$ cat src/rtl/reg_bus_pkg.sv
// reg_bus_pkg
//   Shared types and default widths for the register bus master.
//   - bus_state_t : sequencer states (IDLE/ISSUE/RDATA/RESP)
//   - reg_req_t   : one queued register command {wr, addr, wdata}
//   - REG_BUS_ADDR_W / REG_BUS_DATA_W : default bank address/data widths
package reg_bus_pkg;

  localparam int REG_BUS_ADDR_W = 8;
  localparam int REG_BUS_DATA_W = 16;

  typedef enum logic [1:0] {
    IDLE  = 2'd0,
    ISSUE = 2'd1,
    RDATA = 2'd2,
    RESP  = 2'd3
  } bus_state_t;

  typedef struct packed {
    logic                      wr;
    logic [REG_BUS_ADDR_W-1:0] addr;
    logic [REG_BUS_DATA_W-1:0] wdata;
  } reg_req_t;

endpackage

$ cat src/rtl/reg_bus_master_fifo.sv
// reg_req_fifo
//   Synchronous request FIFO with registered storage.
//   Ports:
//     clk, rstn          : clock, async active-low reset (flushes pointers/count)
//     push, push_data    : write request; ignored while full (no bypass on pop)
//     pop                : remove head; ignored while empty
//     head               : current head entry
//     full, empty        : occupancy flags
//   DEPTH must be a power of two so the pointers wrap naturally.
module reg_req_fifo #(
  parameter int WIDTH = 25,
  parameter int DEPTH = 4
) (
  input  logic             clk,
  input  logic             rstn,
  input  logic             push,
  input  logic [WIDTH-1:0] push_data,
  input  logic             pop,
  output logic [WIDTH-1:0] head,
  output logic             full,
  output logic             empty
);

  localparam int PW = $clog2(DEPTH);
  localparam int CW = PW + 1;
  localparam logic [CW-1:0] FULL_CNT = CW'(DEPTH);

  logic [WIDTH-1:0] mem [DEPTH];
  logic [PW-1:0]    wr_ptr;
  logic [PW-1:0]    rd_ptr;
  logic [CW-1:0]    count;
  logic             do_push;
  logic             do_pop;

  assign full    = (count == FULL_CNT);
  assign empty   = (count == '0);
  assign do_push = push & ~full;
  assign do_pop  = pop & ~empty;
  assign head    = mem[rd_ptr];

  always_ff @(posedge clk or negedge rstn) begin
    if (!rstn) begin
      wr_ptr <= '0;
      rd_ptr <= '0;
      count  <= '0;
    end else begin
      if (do_push) wr_ptr <= wr_ptr + PW'(1);
      if (do_pop)  rd_ptr <= rd_ptr + PW'(1);
      case ({do_push, do_pop})
        2'b10:   count <= count + CW'(1);
        2'b01:   count <= count - CW'(1);
        default: count <= count;
      endcase
    end
  end

  always_ff @(posedge clk) begin
    if (do_push) mem[wr_ptr] <= push_data;
  end

endmodule

$ cat src/rtl/reg_bus_master.sv
// reg_bus_master
//   Queues host register commands and replays them one at a time onto the
//   register bank bus; read data returns on the response stream in order.
//   Ports:
//     clk, rstn                          : clock, async active-low reset
//     req_valid/req_ready/req_wr/
//       req_addr/req_wdata               : host command stream
//     rsp_valid/rsp_ready/rsp_rdata/
//       rsp_err                          : host response stream
//     bus_sel/bus_wr/bus_addr/bus_wdata  : register bank request (registered)
//     bus_rdata/bus_ready                : register bank return
//   Optional feature macro: REG_BUS_MASTER_TIMEOUT_EN
//     defined   -> ISSUE aborts after TIMEOUT_CYCLES stalled cycles with
//                  an error response (reads and writes)
//     undefined -> ISSUE waits indefinitely, rsp_err tied low
//
//   state | meaning
//   IDLE  | waiting for a queued command; loads FIFO head onto the bus
//   ISSUE | bus_sel high, waiting for bus_ready
//   RDATA | read accepted by bank; capture bus_rdata
//   RESP  | rsp_valid high until the host takes it
module reg_bus_master
  import reg_bus_pkg::*;
#(
  parameter int ADDR_WIDTH     = REG_BUS_ADDR_W,
  parameter int DATA_WIDTH     = REG_BUS_DATA_W,
  parameter int FIFO_DEPTH     = 4,
  parameter int TIMEOUT_CYCLES = 16
) (
  input  logic                  clk,
  input  logic                  rstn,
  input  logic                  req_valid,
  output logic                  req_ready,
  input  logic                  req_wr,
  input  logic [ADDR_WIDTH-1:0] req_addr,
  input  logic [DATA_WIDTH-1:0] req_wdata,
  output logic                  rsp_valid,
  input  logic                  rsp_ready,
  output logic [DATA_WIDTH-1:0] rsp_rdata,
  output logic                  rsp_err,
  output logic                  bus_sel,
  output logic                  bus_wr,
  output logic [ADDR_WIDTH-1:0] bus_addr,
  output logic [DATA_WIDTH-1:0] bus_wdata,
  input  logic [DATA_WIDTH-1:0] bus_rdata,
  input  logic                  bus_ready
);

  localparam int REQ_W = 1 + ADDR_WIDTH + DATA_WIDTH;

  if (FIFO_DEPTH < 2 || (FIFO_DEPTH & (FIFO_DEPTH - 1)) != 0 || TIMEOUT_CYCLES < 1)
  begin : g_param_check
    $error("reg_bus_master: FIFO_DEPTH must be a power of two >= 2, TIMEOUT_CYCLES >= 1");
  end

  bus_state_t            state;
  logic [REQ_W-1:0]      head;
  logic                  head_wr;
  logic [ADDR_WIDTH-1:0] head_addr;
  logic [DATA_WIDTH-1:0] head_wdata;
  logic                  fifo_full;
  logic                  fifo_empty;
  logic                  fifo_pop;
  logic                  tmo_hit;

  assign {head_wr, head_addr, head_wdata} = head;
  assign req_ready = ~fifo_full;
  // Head leaves the FIFO when the bank accepts it or the wait is abandoned.
  assign fifo_pop  = (state == ISSUE) & (bus_ready | tmo_hit);

  reg_req_fifo #(
    .WIDTH (REQ_W),
    .DEPTH (FIFO_DEPTH)
  ) u_fifo (
    .clk       (clk),
    .rstn      (rstn),
    .push      (req_valid),
    .push_data ({req_wr, req_addr, req_wdata}),
    .pop       (fifo_pop),
    .head      (head),
    .full      (fifo_full),
    .empty     (fifo_empty)
  );

`ifdef REG_BUS_MASTER_TIMEOUT_EN
  localparam int TW = $clog2(TIMEOUT_CYCLES) + 1;
  localparam logic [TW-1:0] TMO_LOAD = TW'(TIMEOUT_CYCLES - 1);

  // Remaining stall budget; reaching zero on a stalled cycle is the
  // TIMEOUT_CYCLES-th stall, unless bus_ready wins in that same cycle.
  logic [TW-1:0] tmo_cnt;
  logic          rsp_err_q;

  assign tmo_hit = (state == ISSUE) & ~bus_ready & (tmo_cnt == '0);
  assign rsp_err = rsp_err_q;
`else
  assign tmo_hit = 1'b0;
  assign rsp_err = 1'b0;
`endif

  always_ff @(posedge clk or negedge rstn) begin
    if (!rstn) begin
      state     <= IDLE;
      bus_sel   <= 1'b0;
      bus_wr    <= 1'b0;
      bus_addr  <= '0;
      bus_wdata <= '0;
      rsp_valid <= 1'b0;
      rsp_rdata <= '0;
`ifdef REG_BUS_MASTER_TIMEOUT_EN
      tmo_cnt   <= '0;
      rsp_err_q <= 1'b0;
`endif
    end else begin
      case (state)
        IDLE: begin
          if (!fifo_empty) begin
            bus_sel   <= 1'b1;
            bus_wr    <= head_wr;
            bus_addr  <= head_addr;
            bus_wdata <= head_wdata;
            state     <= ISSUE;
`ifdef REG_BUS_MASTER_TIMEOUT_EN
            tmo_cnt   <= TMO_LOAD;
`endif
          end
        end
        ISSUE: begin
          if (bus_ready) begin
            bus_sel   <= 1'b0;
            bus_wr    <= 1'b0;
            bus_addr  <= '0;
            bus_wdata <= '0;
            state     <= bus_wr ? IDLE : RDATA;
          end
`ifdef REG_BUS_MASTER_TIMEOUT_EN
          else if (tmo_hit) begin
            bus_sel   <= 1'b0;
            bus_wr    <= 1'b0;
            bus_addr  <= '0;
            bus_wdata <= '0;
            rsp_rdata <= '0;
            rsp_err_q <= 1'b1;
            rsp_valid <= 1'b1;
            state     <= RESP;
          end else begin
            tmo_cnt   <= tmo_cnt - TW'(1);
          end
`endif
        end
        RDATA: begin
          rsp_rdata <= bus_rdata;
          rsp_valid <= 1'b1;
`ifdef REG_BUS_MASTER_TIMEOUT_EN
          rsp_err_q <= 1'b0;
`endif
          state     <= RESP;
        end
        RESP: begin
          if (rsp_ready) begin
            rsp_valid <= 1'b0;
            state     <= IDLE;
          end
        end
        default: state <= IDLE;
      endcase
    end
  end

endmodule

$ cat config.mk
export PLATFORM = asap7
export DESIGN_NAME = reg_bus_master
export DESIGN_NICKNAME = d
export VERILOG_FILES = /design/src/rtl/reg_bus_pkg.sv /design/src/rtl/reg_bus_master_fifo.sv /design/src/rtl/reg_bus_master.sv
export SDC_FILE = /design/constraint.sdc
export NUM_CORES = 1
export LEC_CHECK = 0
export BUFFER_PORTS_ARGS = -buffer_cell BUFx4_ASAP7_75t_R
export CAP_MARGIN = 20
export CORE_MARGIN = 1
export CORE_UTILIZATION = 30
export CORNER = TC
export CTS_CLUSTER_SIZE = 28
export DETAILED_ROUTE_END_ITERATION = 8
export GPL_TIMING_DRIVEN = 0
export PLACE_DENSITY_LB_ADDON = 0.3
export SYNTH_ARGS = -nofsm -noshare
export SYNTH_HDL_FRONTEND = slang
export SYNTH_SLANG_ARGS = --single-unit
$ cat constraint.sdc
# times in ps, capacitances in fF
create_clock -name clk -period 220 [get_ports clk]
set_input_delay 44 -clock clk [delete_from_list [all_inputs] [get_ports clk]]
set_output_delay 44 -clock clk [all_outputs]
set_load 2 [all_outputs]
* Yosys cells after proc, flatten, opt, wreduce, memory -nomap -nowiden
Memories as Yosys holds them, arrays and structs flattened. Cells that the tools add are included.
Storage, ports and cells: bits in registers 52, memory bits (writable) 100, input port bits 46, output and inout bits 45, logic and storage cells 58, memories kept 1
Memory list:
- u_fifo.mem | words 4, width 25, rd ports 1, clocked after memory_dff 0, wr ports 1, RTL line reg_bus_master_fifo.sv:28 | logic [WIDTH-1:0] mem [DEPTH];
Cells by class: $add $sub $neg 4, equal/unequal tests 9, muxes and demuxes 21, bitwise logic cells 5, reductions and logical operators 8
Operator list (count):
- two-way mux 16 bit | 2
- one-hot mux 16 bit (2 select lines) | 1
- two-way mux 8 bit | 2
- one-hot mux 8 bit (2 select lines) | 1
- two-way mux 2 bit | 4
- one-hot mux 2 bit (4 select lines) | 1
- equality test 2 bit (second input constant) | 3
- two-way mux 1 bit | 6
- inequality test 2 bit (second input constant) | 3
- one-hot mux 1 bit (2 select lines) | 3
- one-hot mux 3 bit (2 select lines) | 1
- AND reduction 3 bit | 2
- nonzero test 2 bit | 3
- adder 2 x 1 -> 2 bit (second input constant) | 2
- equality test 2 x 1 -> 1 bit (second input constant) | 2
- adder 3 x 1 -> 3 bit (second input constant) | 1
- AND 1 bit | 3
- equality test 3 bit (second input constant) | 1
- logical NOT 3 bit | 1
- subtractor 3 x 1 -> 3 bit (second input constant) | 1
- logical NOT 2 bit | 1
- NOT 1 bit | 2
- AND reduction 2 bit | 1

* Depth between registers and ports, before layout
Gate-level depths: netlist of run 1.
depth after elaboration 5, depth in mapped cells 7, depth with buffers taken out 4

* Cells and area by module
From an unflattened synthesis of run 1, not the netlist that was laid out.
Second synthesis, totals: cell total of the unflattened synthesis 795, area, all modules 106.317 sq um
By module, submodules not included:
- reg_req_fifo | times used 1, cells each 564, area an instance 72.638 sq um, seq. area each 31.814 sq um
- reg_bus_master | times used 1, cells each 231, area an instance 33.680 sq um, seq. area each 17.059 sq um

* Least setup slack after synthesis of run 1
Ideal clock, no wire load.
kind register to register, start point register u_fifo.count[0], end point register u_fifo.count[0], setup time 18.9 ps, arrival 225.7 ps, data required time 201.1 ps, path slack -24.6 ps, stages on the path, launching flop included 5, buffers on the path 0, period minus slack after synthesis 244.6 ps, cells stage by stage DFFASRHQNx1 -> NAND3x1 -> AND4x1 -> XNOR2x2 -> XNOR2x2
On the way: cells in the longest elaborated chain, start to end 5, elaborated cells on any way between the ends 12, those cells by class 2 x add/sub; 3 x eq/ne; 1 x mux; 4 x bitwise; 2 x reduce/logical
Ends and longest elaborated chain:
- from (decl) | RTL line reg_bus_master_fifo.sv:31 | logic [CW-1:0] count;
- from (signal assigned) | RTL line reg_bus_master_fifo.sv:50 | 2'b10: count <= count + CW'(1);
- from (signal assigned) | RTL line reg_bus_master_fifo.sv:51 | 2'b01: count <= count - CW'(1);
- from (signal assigned) | RTL line reg_bus_master_fifo.sv:52 | default: count <= count;
- equality test 3 bit or logical NOT 3 bit (tied branches) | RTL line reg_bus_master_fifo.sv:35, reg_bus_master_fifo.sv:36
- NOT 1 bit, on equally long branches | RTL line reg_bus_master_fifo.sv:37, reg_bus_master_fifo.sv:38
- AND 1 bit, on equally long branches | RTL line reg_bus_master_fifo.sv:37, reg_bus_master_fifo.sv:38
- equality test 2 x 1 -> 1 bit or equality test 2 bit (tied branches) | RTL line reg_bus_master_fifo.sv:49 | case ({do_push, do_pop})
- one-hot mux 3 bit (2 select lines) or nonzero test 2 bit (tied branches)
Parallel ways exist; a longest one is shown, timed or not. A chain may end at the register's enable or synchronous reset.

* Worst setup path in the final report of run 1
start point register u_fifo.count[1], end point output port req_ready
On the way: cells in the longest elaborated chain, start to end 2
Ends and longest elaborated chain:
- equality test 3 bit | RTL line reg_bus_master_fifo.sv:35 | assign full = (count == FULL_CNT);
- NOT 1 bit | RTL line reg_bus_master.sv:67 | assign req_ready = ~fifo_full;
- to (decl) | RTL line reg_bus_master.sv:33 | output logic req_ready,
Every way passes these cells.

==> out/metrics.json, run 1 <==
{
  "outcome": "finished with violations",
  "failing_checks": "negative setup slack",
  "clkSlewWorstSetupHoldPaths_ps": 17,
  "postLayoutCellArea_um2": 140.3,
  "wirelength_m2_mm": 1.019,
  "portBuffers": 89,
  "synth_top_cell_by_area": "DFFHQNx1_ASAP7_75t_R",
  "final_period_minus_worst_setup_slack_ps": 263.3,
  "antenna_cells": 0,
  "cp_cell_sequence": "BUFx6f -> NAND2x2 -> OR2x2 -> BUFx6f",
  "clock_tree.buffer_depth": 2,
  "tritoncts": "built",
  "timing.final.setup_violations": 175,
  "clock_tree.root_cell": "BUFx4_ASAP7_75t_R",
  "finalWirelength_mm": 2.493,
  "dieWidth_um": 20.35,
  "r2r_setup_slack_ps": -43,
  "detail_route.vias_per_cell": 6.325,
  "timing.critical_path.to_type": "primary output",
  "antenna_left": 0,
  "worst_slack_ps": -43.31,
  "yosysMostFrequentCell": "INVx1_ASAP7_75t_R",
  "dr_wl_m4_um": 155,
  "synthesis.instances": 759,
  "cts_max_level": 4,
  "synth_top_cell_area_share": 0.2887,
  "crit-reg2reg-launch": "u_fifo.count[1]$_DFFE_PN0P_",
  "main_combinational_cell_family_by_area_after_synthesis": "compound AO/OA/AOI/OAI gates",
  "worstSetupStartpointType": "register",
  "rsz0062_at_grt": "yes",
  "drv.max_cap_violation_count": 0,
  "yosys_register_bits": 152,
  "post_route_cells_drive_above_1_share": 0.4818,
  "vdd_ir_drop_max_v": 0.009334,
  "clock_skew_ps": 7.709,
  "worst_path_largest_cell_delay_ps": 61,
  "drt_iter0_drc": 121,
  "worst_path_dominant_cell_family": "flip-flops",
  "die_area_um2": 414.1,
  "clk-insertion-delay-late_ps": 88,
  "clock-sinks": 152,
  "floorplan.die.height_um": 20.35,
  "final-hold-violation-count": 0,
  "dp_hpwl_mm": 1.607,
  "dp_worst_setup_slack_ps": -49.00,
  "p_clk_frac": 0.149,
  "yosysWarnings": 1,
  "leakagePower_nw": 127.8,
  "global_route_wire_length_before_repair_mm": 3.709,
  "max_used_layer": "M5",
  "critical_path_slowest_stage_cell": "DFFASRHQNx1_ASAP7_75t_R",
  "placement_rows": 67,
  "worst-slew-pin-transition_ps": 139.2,
  "sw_frac_of_total": 0.3438,
  "cp_max_fo": 2,
  "post_synth_main_area_contributors": "DFFHQNx1_ASAP7_75t_R 29%, DFFASRHQNx1_ASAP7_75t_R 20%, AO21x1_ASAP7_75t_R 8.9%",
  "synthTopCellsByCount": "126 x INVx1_ASAP7_75t_R, 103 x AO21x1_ASAP7_75t_R, 100 x DFFHQNx1_ASAP7_75t_R, 66 x NOR2x1_ASAP7_75t_R, 55 x OA211x2_ASAP7_75t_R",
  "crit_path_dat_ps": 219,
  "required_ps": 176,
  "synth.avg_cell_area_um2": 0.1331,
  "synth_ff_type": "DFFHQNx1_ASAP7_75t_R",
  "numCtsBuffers": 17,
  "r2r_end": "u_fifo.mem[1][20]$_DFFE_PP_",
  "synthSimpleGateAreaFrac": 0.1644,
  "timing.max_slew.rel_slack": 0.5651,
  "power_frac_seq": 0.336,
  "grt_pass1_vias": 7016,
  "area_growth_syn_to_layout_pct": 38.94,
  "post_synth_xor_area_fraction": 0.01111,
  "design.portCount": 91,
  "gpl.final_weighted_congestion": 0.5400,
  "routed-via-count": 7622,
  "total_switching_power_w": 0.001828,
  "worstPathBufferInverterCount": 2,
  "detail_route.wl_per_cell_um": 2.069,
  "detailed_place.area_um2": 120.4,
  "synth_sequential_area_ratio": 0.4838,
  "setup_tns_ps": -4670,
  "worst-setup-path-type": "reg2out",
  "intPower_w": 0.003489,
  "synth_cell_types": 31,
  "groute.usage.overall": 0.07337,
  "share_comb_of_total_power": 0.515,
  "synthArstFlopShare": 0.3421,
  "syn_area_um2": 101.0,
  "post-route-drc-count": 0,
  "fmaxAchievable_ghz": 3.798,
  "finalCritPeriodShare": 1.197,
  "initial_core_util": 0.3050,
  "synthAdderAreaFrac": 0,
  "timing.final.max_slew_violations": 0,
  "core_area_um2": 331.2,
  "p_per_area_nw_per_um2": 37890,
  "m3_wirelength_mm": 1.246,
  "synth_compound_gate_area_share": 0.2299,
  "grt.overflow.total": 0,
  "total_power_w": 0.005318,
  "worst_path_most_repeated_cell": "BUFx6f_ASAP7_75t_R",
  "firstDrtPassIters": 4,
  "grt_start_max_net_pins": 40,
  "timing.critical_path.depth": 4,
  "final_net_count": 1104,
  "hold_class": "in2async",
  "worst_r2r_path_depth": 8
}
-- through the flow --
stage                 util  hold WS (ps)  instances
detailed placement  0.3637         54.59       1033
floorplan                -         22.84        810
CTS                 0.4132        0.3027       1166
global route        0.4238       0.09992       1205
global placement    0.3637         54.22       1033
finish              0.4238        0.3503       1205
-- routing by layer --
layer,GRT usage,vias up
M1,-,3003
M2,0.1674,4201
M3,0.1520,341
M4,0.01732,77
M5,0.01975,0
M6,0,0
M7,0,-
-- power by group through the flow --
stage / Clock (W) / Combinational [W] / Sequential, W
final: 0.000794 / 0.00274 / 0.00179
after global routing: 0.000829 / 0.00286 / 0.00181
after CTS: 0.000803 / 0.00265 / 0.00179
after detailed placement: 0 / 0.00230 / 0.00183
after global placement: 0 / 0.00229 / 0.00182
after floorplan: 0 / 0.00185 / 0.00180
-- layout by cell type (no fill, tap or decap), types with 7 or more instances in the layout --
master	Yosys	final
BUFx4_ASAP7_75t_R	0	47
BUFx2_ASAP7_75t_R	25	77
DFFASRHQNx1_ASAP7_75t_R	52	52
TIEHIx1_ASAP7_75t_R	1	52
NOR2x2_ASAP7_75t_R	0	49
INVx2_ASAP7_75t_R	2	9
BUFx3_ASAP7_75t_R	6	65
DFFHQNx1_ASAP7_75t_R	100	100
OA211x2_ASAP7_75t_R	55	55
INVx1_ASAP7_75t_R	126	119
BUFx10_ASAP7_75t_R	0	18
BUFx6f_ASAP7_75t_R	19	41
AND3x1_ASAP7_75t_R	52	52
NOR2x1_ASAP7_75t_R	66	17
AO21x2_ASAP7_75t_R	40	40
NAND2x1_ASAP7_75t_R	52	51
OA21x2_ASAP7_75t_R	28	28
AO21x1_ASAP7_75t_R	103	103
XNOR2x2_ASAP7_75t_R	7	7
BUFx12f_ASAP7_75t_R	0	13
BUFx4f_ASAP7_75t_R	3	42
-- state kept, by name, summed over array words and instances, names as in the netlist, 2 cells and up --
| name | flops |
|---|---|
| u_fifo.mem | 100 |
| bus_wdata | 16 |
| rsp_rdata | 16 |
| bus_addr | 8 |
| u_fifo.count | 3 |
| state | 2 |
| u_fifo.rd_ptr | 2 |
| u_fifo.wr_ptr | 2 |
-- how the worst max path moves through the flow --
stage / from / slack [ps] / end
floorplan: u_fifo.count[0]$_DFFE_PN0P_ / -21 / u_fifo.mem[1][10]$_DFFE_PP_
global placement: u_fifo.rd_ptr[1]$_DFFE_PN0P_ / -50 / bus_wdata[14]$_DFFE_PN0P_
global route: u_fifo.count[1]$_DFFE_PN0P_ / -53 / req_ready
detailed placement: u_fifo.rd_ptr[1]$_DFFE_PN0P_ / -49 / bus_wdata[14]$_DFFE_PN0P_
CTS: u_fifo.count[1]$_DFFE_PN0P_ / -47 / req_ready
finish: u_fifo.count[1]$_DFFE_PN0P_ / -43 / req_ready
-- repair_timing --
action	4_1_cts	5_1_grt
endpoints found under the setup margin	193	176
endpoints found under the hold margin	122	19
resized for setup	91	16
setup buffers	48	18
cloned	8	4
pin swaps	6	7
hold buffers	45	17
-- cell type report --
cell class,count,area [µm²]
Buffer,53,7.392
Clock buffer,22,4.432
Clock inverter,10,0.9914
Fill cell,1610,190.8
Inverter,128,5.730
Multi-Input combinational cell,424,44.03
Sequential cell,152,48.87
Tap cell,134,3.907
Tie cell,53,2.318
Timing Repair Buffer,229,22.67
-- cells by family after synthesis --
group	count (synthesis)
buf+inv	181
other cells	2
compound gates	232
flops	152
xor+xnor	7
simple gates	185
-- worst register-to-register path: cells and delay by family (launching register included) --
kind,cells,stage delay (ps)
buffers and inverters,4,96
DFF,1,59
AOI/OAI and AO/OA,2,56
and+or+nand+nor,2,37
(Power assumes the default switching activity.)
==> inputs of run 2 (changes only) <==
- CELL_PAD_IN_SITES_DETAIL_PLACEMENT: not set -> 1
- CELL_PAD_IN_SITES_GLOBAL_PLACEMENT: not set -> 1
- SKIP_LAST_GASP: not set -> 1
==> run 2 against run 1 <==
  * Via count increased by 1.1%
  * Routed wire length increased by 6.5%
  * Final cell count increased by 0.91%
  * Largest cell class unchanged
  * The run still ends with negative setup slack unresolved
==> out/metrics.json, run 2 (synthesis results as in run 1) <==
{
  "reg_top3": "u_fifo.mem x100, bus_wdata x16, rsp_rdata x16",
  "grt_pass1_vias": 7262,
  "die_area_um2": 414.1,
  "drv.max_cap_violation_count": 0,
  "clock_skew_ps": 6.559,
  "numCtsBuffers": 17,
  "clock-sinks": 152,
  "drt_iter0_drc": 132,
  "dieWidth_um": 20.35,
  "finalCritPeriodShare": 1.206,
  "whs_path_depth": 3,
  "cp_max_fo": 6,
  "worst-setup-path-type": "reg2reg",
  "timing.critical_path.to_type": "register",
  "grt.overflow.total": 0,
  "post-route-drc-count": 0,
  "layout_commonest_cell": "INVx1_ASAP7_75t_R",
  "outcome": "finished with violations",
  "post_route_cells_drive_above_1_share": 0.4871,
  "antenna_cells": 0,
  "m3_wirelength_mm": 1.362,
  "fmaxAchievable_ghz": 3.769,
  "worst_slack_ps": -45.33,
  "final_period_minus_worst_setup_slack_ps": 265.3,
  "rsz0062_at_grt": "yes",
  "timing.max_slew.rel_slack": 0.5466,
  "p_clk_frac": 0.177,
  "sw_frac_of_total": 0.3334,
  "antenna_left": 0,
  "portBuffers": 89,
  "groute.usage.overall": 0.07834,
  "clkSlewWorstSetupHoldPaths_ps": 18,
  "design.portCount": 91,
  "leakagePower_nw": 131.7,
  "timing.final.setup_violations": 175,
  "area_growth_syn_to_layout_pct": 41.61,
  "floorplan.die.height_um": 20.35,
  "finalWirelength_mm": 2.654,
  "hold_class": "in2reg",
  "worst_path_largest_cell_delay_ps": 59,
  "required_ps": 292,
  "final_cell_mix": "119 x INVx1_ASAP7_75t_R, 103 x AO21x1_ASAP7_75t_R, 100 x DFFHQNx1_ASAP7_75t_R",
  "firstDrtPassIters": 4,
  "worst-slew-pin-transition_ps": 145.1,
  "global_route_wire_length_before_repair_mm": 3.939,
  "setup_tns_ps": -5043,
  "tritoncts": "built",
  "largest_register_ffs": 100,
  "power_frac_seq": 0.322,
  "routed-via-count": 7704,
  "total_switching_power_w": 0.001848,
  "total_power_w": 0.005544,
  "top_reg_by_flops": "u_fifo.mem",
  "intPower_w": 0.003695,
  "cp_cell_sequence": "BUFx6f -> NAND2x2 -> BUFx3 -> OA211x2 -> BUFx6f -> NAND2x2 -> BUFx6f -> AO21x2",
  "clock_tree.root_cell": "BUFx4_ASAP7_75t_R",
  "clk-insertion-delay-late_ps": 87,
  "final_net_count": 1115,
  "detail_route.vias_per_cell": 6.336,
  "core_area_um2": 331.2,
  "placement_rows": 67,
  "gpl.final_weighted_congestion": 0.5451,
  "p_per_area_nw_per_um2": 38750,
  "share_comb_of_total_power": 0.501,
  "dp_hpwl_mm": 1.677,
  "worst_r2r_path_depth": 8,
  "failing_checks": "negative setup slack",
  "crit_path_dat_ps": 338,
  "cts_max_level": 4,
  "timing.final.max_slew_violations": 0,
  "final-hold-violation-count": 0,
  "grt_start_max_net_pins": 42,
  "layout.filler_cells": 2067,
  "max_used_layer": "M5",
  "clock_tree.buffer_depth": 2,
  "worst_path_most_repeated_cell": "BUFx6f_ASAP7_75t_R",
  "wirelength_m2_mm": 1.091,
  "dr_wl_m4_um": 130,
  "vdd_ir_drop_max_v": 0.009250,
  "detail_route.wl_per_cell_um": 2.183,
  "worstSetupStartpointType": "register",
  "initial_core_util": 0.3050,
  "critical_path_slowest_stage_cell": "DFFASRHQNx1_ASAP7_75t_R"
}
## run 2: cell types whose count changed in the layout (fill, tap and decap cells not counted)
cell / previous run / this run
BUFx3_ASAP7_75t_R: 65 / 67
BUFx4f_ASAP7_75t_R: 42 / 43
INVx6_ASAP7_75t_R: 4 / 1
BUFx6f_ASAP7_75t_R: 41 / 40
BUFx4_ASAP7_75t_R: 47 / 48
INVx3_ASAP7_75t_R: 3 / 1
BUFx24_ASAP7_75t_R: 1 / 6
BUFx2_ASAP7_75t_R: 77 / 85
BUFx12f_ASAP7_75t_R: 13 / 14
CKINVDCx5p33_ASAP7_75t_R: 0 / 1
BUFx10_ASAP7_75t_R: 18 / 16
## run 2: layout make-up
cell class                 count  area, µm²  share of cell area
clock inverter                 6     0.8165            0.005708
timing repair buffer         243      24.16              0.1689
clock buffer                  26      6.299             0.04403
tie                           53      2.318             0.01621
buffer                        50      6.911             0.04831
sequential                   152      48.87              0.3417
multi-input combinational    424      44.03              0.3078
tap                          134      3.907             0.02732
inverter                     128      5.730             0.04006
## run 2: through the flow
step	util	hold slack [ps]	cells	area, µm²	worst slack [ps]
global placement	0.3637	54.26	1033	120.4	-56.60
detailed placement	0.3637	54.62	1033	120.4	-53.05
finish	0.4320	5.250	1216	143.0	-45.33
floorplan	-	22.84	810	107.5	-20.58
CTS	0.4208	0.2212	1173	139.4	-47.75
global route	0.4320	0.09039	1216	143.0	-54.50
## run 2: what timing repair did
item                                    4_1_cts  5_1_grt
endpoints found under the hold margin       119       26
pin swaps                                    11        4
gates cloned                                 12        1
resized for setup                           104       12
hold buffers                                 45       23
endpoints found under the setup margin      193      178
setup buffers                                54       19
## run 2: path summary, 6_finish.rpt
check,startpoint,slack (ps),end
setup / recovery,u_fifo.count[1]$_DFFE_PN0P_,-45,u_fifo.mem[1][10]$_DFFE_PP_
hold / removal,req_addr[4],5,u_fifo.mem[3][20]$_DFFE_PP_
setup reg to reg,u_fifo.count[1]$_DFFE_PN0P_,-45,u_fifo.mem[1][10]$_DFFE_PP_
hold reg to reg,u_fifo.mem[2][19]$_DFFE_PP_,54,u_fifo.mem[2][19]$_DFFE_PP_
max in group asynchronous,rstn,118,bus_wdata[11]$_DFFE_PN0P_
min in group asynchronous,rstn,15,bus_wdata[15]$_DFFE_PN0P_
## run 2: power groups by stage
stage	logic, W	registers, W	clock network (W)
final	0.00278	0.00179	0.000979
after global routing	0.00290	0.00181	0.00101
after CTS	0.00269	0.00179	0.000991
after detailed placement	0.00231	0.00183	0
after global placement	0.00230	0.00183	0
after floorplan	0.00185	0.00180	0
## run 2: per-layer routing
metal	vias up	global-route usage
M7	-	0
M6	0	0
M5	0	0.01847
M4	80	0.01780
M3	277	0.1693
M2	4322	0.1733
M1	3025	-
## run 2: worst max-delay path: cells and delay by family, from the launching register on
family | cells | cell delay, ps
compound gates | 2 | 56
buf+inv | 4 | 95
simple gates | 2 | 36
flops | 1 | 59
==> inputs of run 3 (changes only) <==
- GPL_ROUTABILITY_DRIVEN: not set -> 0
- clock period: 220 -> 290 ps (I/O delays scaled with it)
==> run 3 against run 2 <==
  * The flow now finishes without violations
  * Worst hold slack lost 0.17 ps
  * Via count decreased by 8.3%
  * Utilization is 5.1 points lower
  * Routed wire length shrank 7.5%
  * Global-route usage is 0.51 points lower
  * Final cell count is 8.9% lower
  * Die area did not move
  * Sequential cell count did not move
  * Fmax decreased by 6.7%
==> out/metrics.json, run 3 (synthesis results as in run 1) <==
{
  "numCtsBuffers": 17,
  "initial_core_util": 0.3050,
  "grt_start_max_net_pins": 53,
  "final_period_minus_worst_setup_slack_ps": 284.3,
  "vdd_ir_drop_max_v": 0.006359,
  "holdWs_ps": 5.080,
  "clk-insertion-delay-late_ps": 87,
  "required_ps": 356,
  "post_route_cells_drive_above_1_share": 0.3686,
  "fmaxAchievable_ghz": 3.518,
  "grt.overflow.total": 0,
  "core_area_um2": 331.2,
  "clock_skew_ps": 6.765,
  "detailed_place.area_um2": 116.2,
  "dieWidth_um": 20.35,
  "final_cell_mix": "126 x INVx1_ASAP7_75t_R, 103 x AO21x1_ASAP7_75t_R, 100 x DFFHQNx1_ASAP7_75t_R",
  "portBuffers": 89,
  "sw_frac_of_total": 0.3536,
  "routed-via-count": 7065,
  "outcome": "finished, final reports clean",
  "timing.max_slew.rel_slack": 0.4629,
  "placement_rows": 67,
  "worst_path_most_repeated_cell": "BUFx3_ASAP7_75t_R",
  "worst_path_largest_cell_delay_ps": 65,
  "intPower_w": 0.002331,
  "clock_tree.buffer_depth": 2,
  "cp_max_fo": 10,
  "drt_iter0_drc": 102,
  "power_frac_seq": 0.367,
  "final-hold-violation-count": 0,
  "share_comb_of_total_power": 0.466,
  "largest_register_ffs": 100,
  "clkSlewWorstSetupHoldPaths_ps": 18,
  "rsz0062_at_grt": "yes",
  "crit_path_dat_ps": 350,
  "r2r_end": "bus_wdata[12]$_DFFE_PN0P_",
  "floorplan.die.height_um": 20.35,
  "critical_path_slowest_stage_cell": "DFFASRHQNx1_ASAP7_75t_R",
  "clock_tree.root_cell": "BUFx4_ASAP7_75t_R",
  "design.portCount": 91,
  "worstSetupStartpointType": "register",
  "groute.usage.overall": 0.07327,
  "global_route_wire_length_before_repair_mm": 3.696,
  "start_point_of_the_worst_min_delay_path": "req_wdata[15]",
  "tritoncts": "built",
  "cp_cell_sequence": "BUFx6f -> BUFx3 -> NAND3x1 -> AND3x4 -> BUFx3 -> OA21x2 -> AO21x1",
  "crit-reg2reg-launch": "u_fifo.count[2]$_DFFE_PN0P_",
  "dr_wl_m4_um": 105,
  "cts_max_level": 4,
  "leakagePower_nw": 102.5,
  "firstDrtPassIters": 4,
  "worst_r2r_path_depth": 7,
  "wirelength_m2_mm": 1.064,
  "clock-sinks": 152,
  "layout_commonest_cell": "INVx1_ASAP7_75t_R",
  "finalWirelength_mm": 2.454,
  "m3_wirelength_mm": 1.208,
  "post-route-drc-count": 0,
  "hold_class": "in2reg",
  "antenna_cells": 0,
  "min_to": "u_fifo.mem[3][15]$_DFFE_PP_",
  "detail_route.wl_per_cell_um": 2.215,
  "worst-slew-pin-transition_ps": 171.9,
  "timing.final.setup_violations": 0,
  "drv.max_cap_violation_count": 0,
  "p_per_area_nw_per_um2": 28550,
  "total_switching_power_w": 0.001275,
  "top_reg_by_flops": "u_fifo.mem",
  "whs_path_depth": 2,
  "area_growth_syn_to_layout_pct": 25.03,
  "worst-setup-path-type": "reg2reg",
  "postLayoutCellArea_um2": 126.3,
  "reg_top3": "u_fifo.mem x100, bus_wdata x16, rsp_rdata x16",
  "grt_pass1_vias": 6805,
  "r2r_setup_slack_ps": 6,
  "die_area_um2": 414.1,
  "antenna_left": 0,
  "timing.final.max_slew_violations": 0,
  "timing.critical_path.to_type": "register",
  "dp_hpwl_mm": 1.667,
  "total_power_w": 0.003606,
  "final_net_count": 1007,
  "finalCritPeriodShare": 0.9803,
  "detail_route.vias_per_cell": 6.376,
  "p_clk_frac": 0.167
}
[run 3: cell count changes in the layout (fill, tap and decap cells not counted), moves of 14 or more]
cell	change
BUFx12f_ASAP7_75t_R	-14
BUFx3_ASAP7_75t_R	-56
BUFx4f_ASAP7_75t_R	-40
BUFx6f_ASAP7_75t_R	-20
NOR2x2_ASAP7_75t_R	-49
BUFx2_ASAP7_75t_R	-22
NOR2x1_ASAP7_75t_R	+49
BUFx4_ASAP7_75t_R	+41
[run 3: timing repair]
item                                   in CTS  in global routing
endpoints found under the hold margin      37                 29
resized for setup                           0                  2
setup endpoints to repair                   1                  1
pin swaps                                   0                  1
setup buffers                               5                  0
hold buffers                               21                 17
[run 3: metal layers]
| metal | global-route usage | vias up | share of wire |
|---|---|---|---|
| M1 | - | 2810 | - |
| M2 | 0.1678 | 3940 | 0.43 |
| M3 | 0.1489 | 236 | 0.49 |
| M4 | 0.01789 | 79 | 0.043 |
| M5 | 0.02242 | 0 | 0.031 |
| M6 | 0 | 0 | 0 |
| M7 | 0 | - | 0 |
[run 3: power groups by stage]
stage | Sequential [W] | Clock [W] | Combinational [W]
2_1_floorplan | 0.00133 | 0 | 0.00130
3_3_place_gp | 0.00135 | 0 | 0.00165
3_5_place_dp | 0.00135 | 0 | 0.00166
4_1_cts | 0.00133 | 0.000612 | 0.00169
5_1_grt | 0.00134 | 0.000631 | 0.00177
6_report | 0.00132 | 0.000603 | 0.00168
[run 3: worst max-delay path by stage]
stage	startpoint	to	slack (ps)	cells past startpoint
after detailed placement	u_fifo.rd_ptr[1]$_DFFE_PN0P_	bus_wdata[14]$_DFFE_PN0P_	16	5
after global placement	u_fifo.rd_ptr[1]$_DFFE_PN0P_	bus_wdata[14]$_DFFE_PN0P_	14	5
after global routing	u_fifo.count[1]$_DFFE_PN0P_	req_ready	-0.6	4
final	u_fifo.count[2]$_DFFE_PN0P_	bus_wdata[12]$_DFFE_PN0P_	6	7
after CTS	u_fifo.count[1]$_DFFE_PN0P_	req_ready	1	4
after floorplan	u_fifo.count[0]$_DFFE_PN0P_	u_fifo.count[0]$_DFFE_PN0P_	45	4
[run 3: cell type report]
| type | instances | area (µm²) |
|---|---|---|
| plain buffers | 53 | 5.468 |
| clock buffers | 18 | 3.805 |
| clock inverters | 14 | 3.003 |
| fillers | 1967 | 204.9 |
| inverters | 128 | 5.628 |
| multi-input cells | 424 | 40.96 |
| flip-flops and latches | 152 | 48.87 |
| well taps | 134 | 3.907 |
| tie cells | 53 | 2.318 |
| repair buffers | 132 | 12.33 |
[run 3: stage by stage]
step	std cells	utilization	setup WS (ps)	TNS, ps
finish	1108	0.3814	5.712	0
global route	1108	0.3814	-0.6073	-0.6073
CTS	1091	0.3775	1.237	0
detailed placement	1033	0.3510	15.95	0
global placement	1033	0.3510	14.44	0
floorplan	810	-	45.37	0
[run 3: worst max-delay path, delay by kind of cell (launching register included)]
family	cells	cell delay, ps
AOI/OAI and AO/OA	2	44
and+or+nand+nor	2	66
DFF	1	65
buffers and inverters	3	82
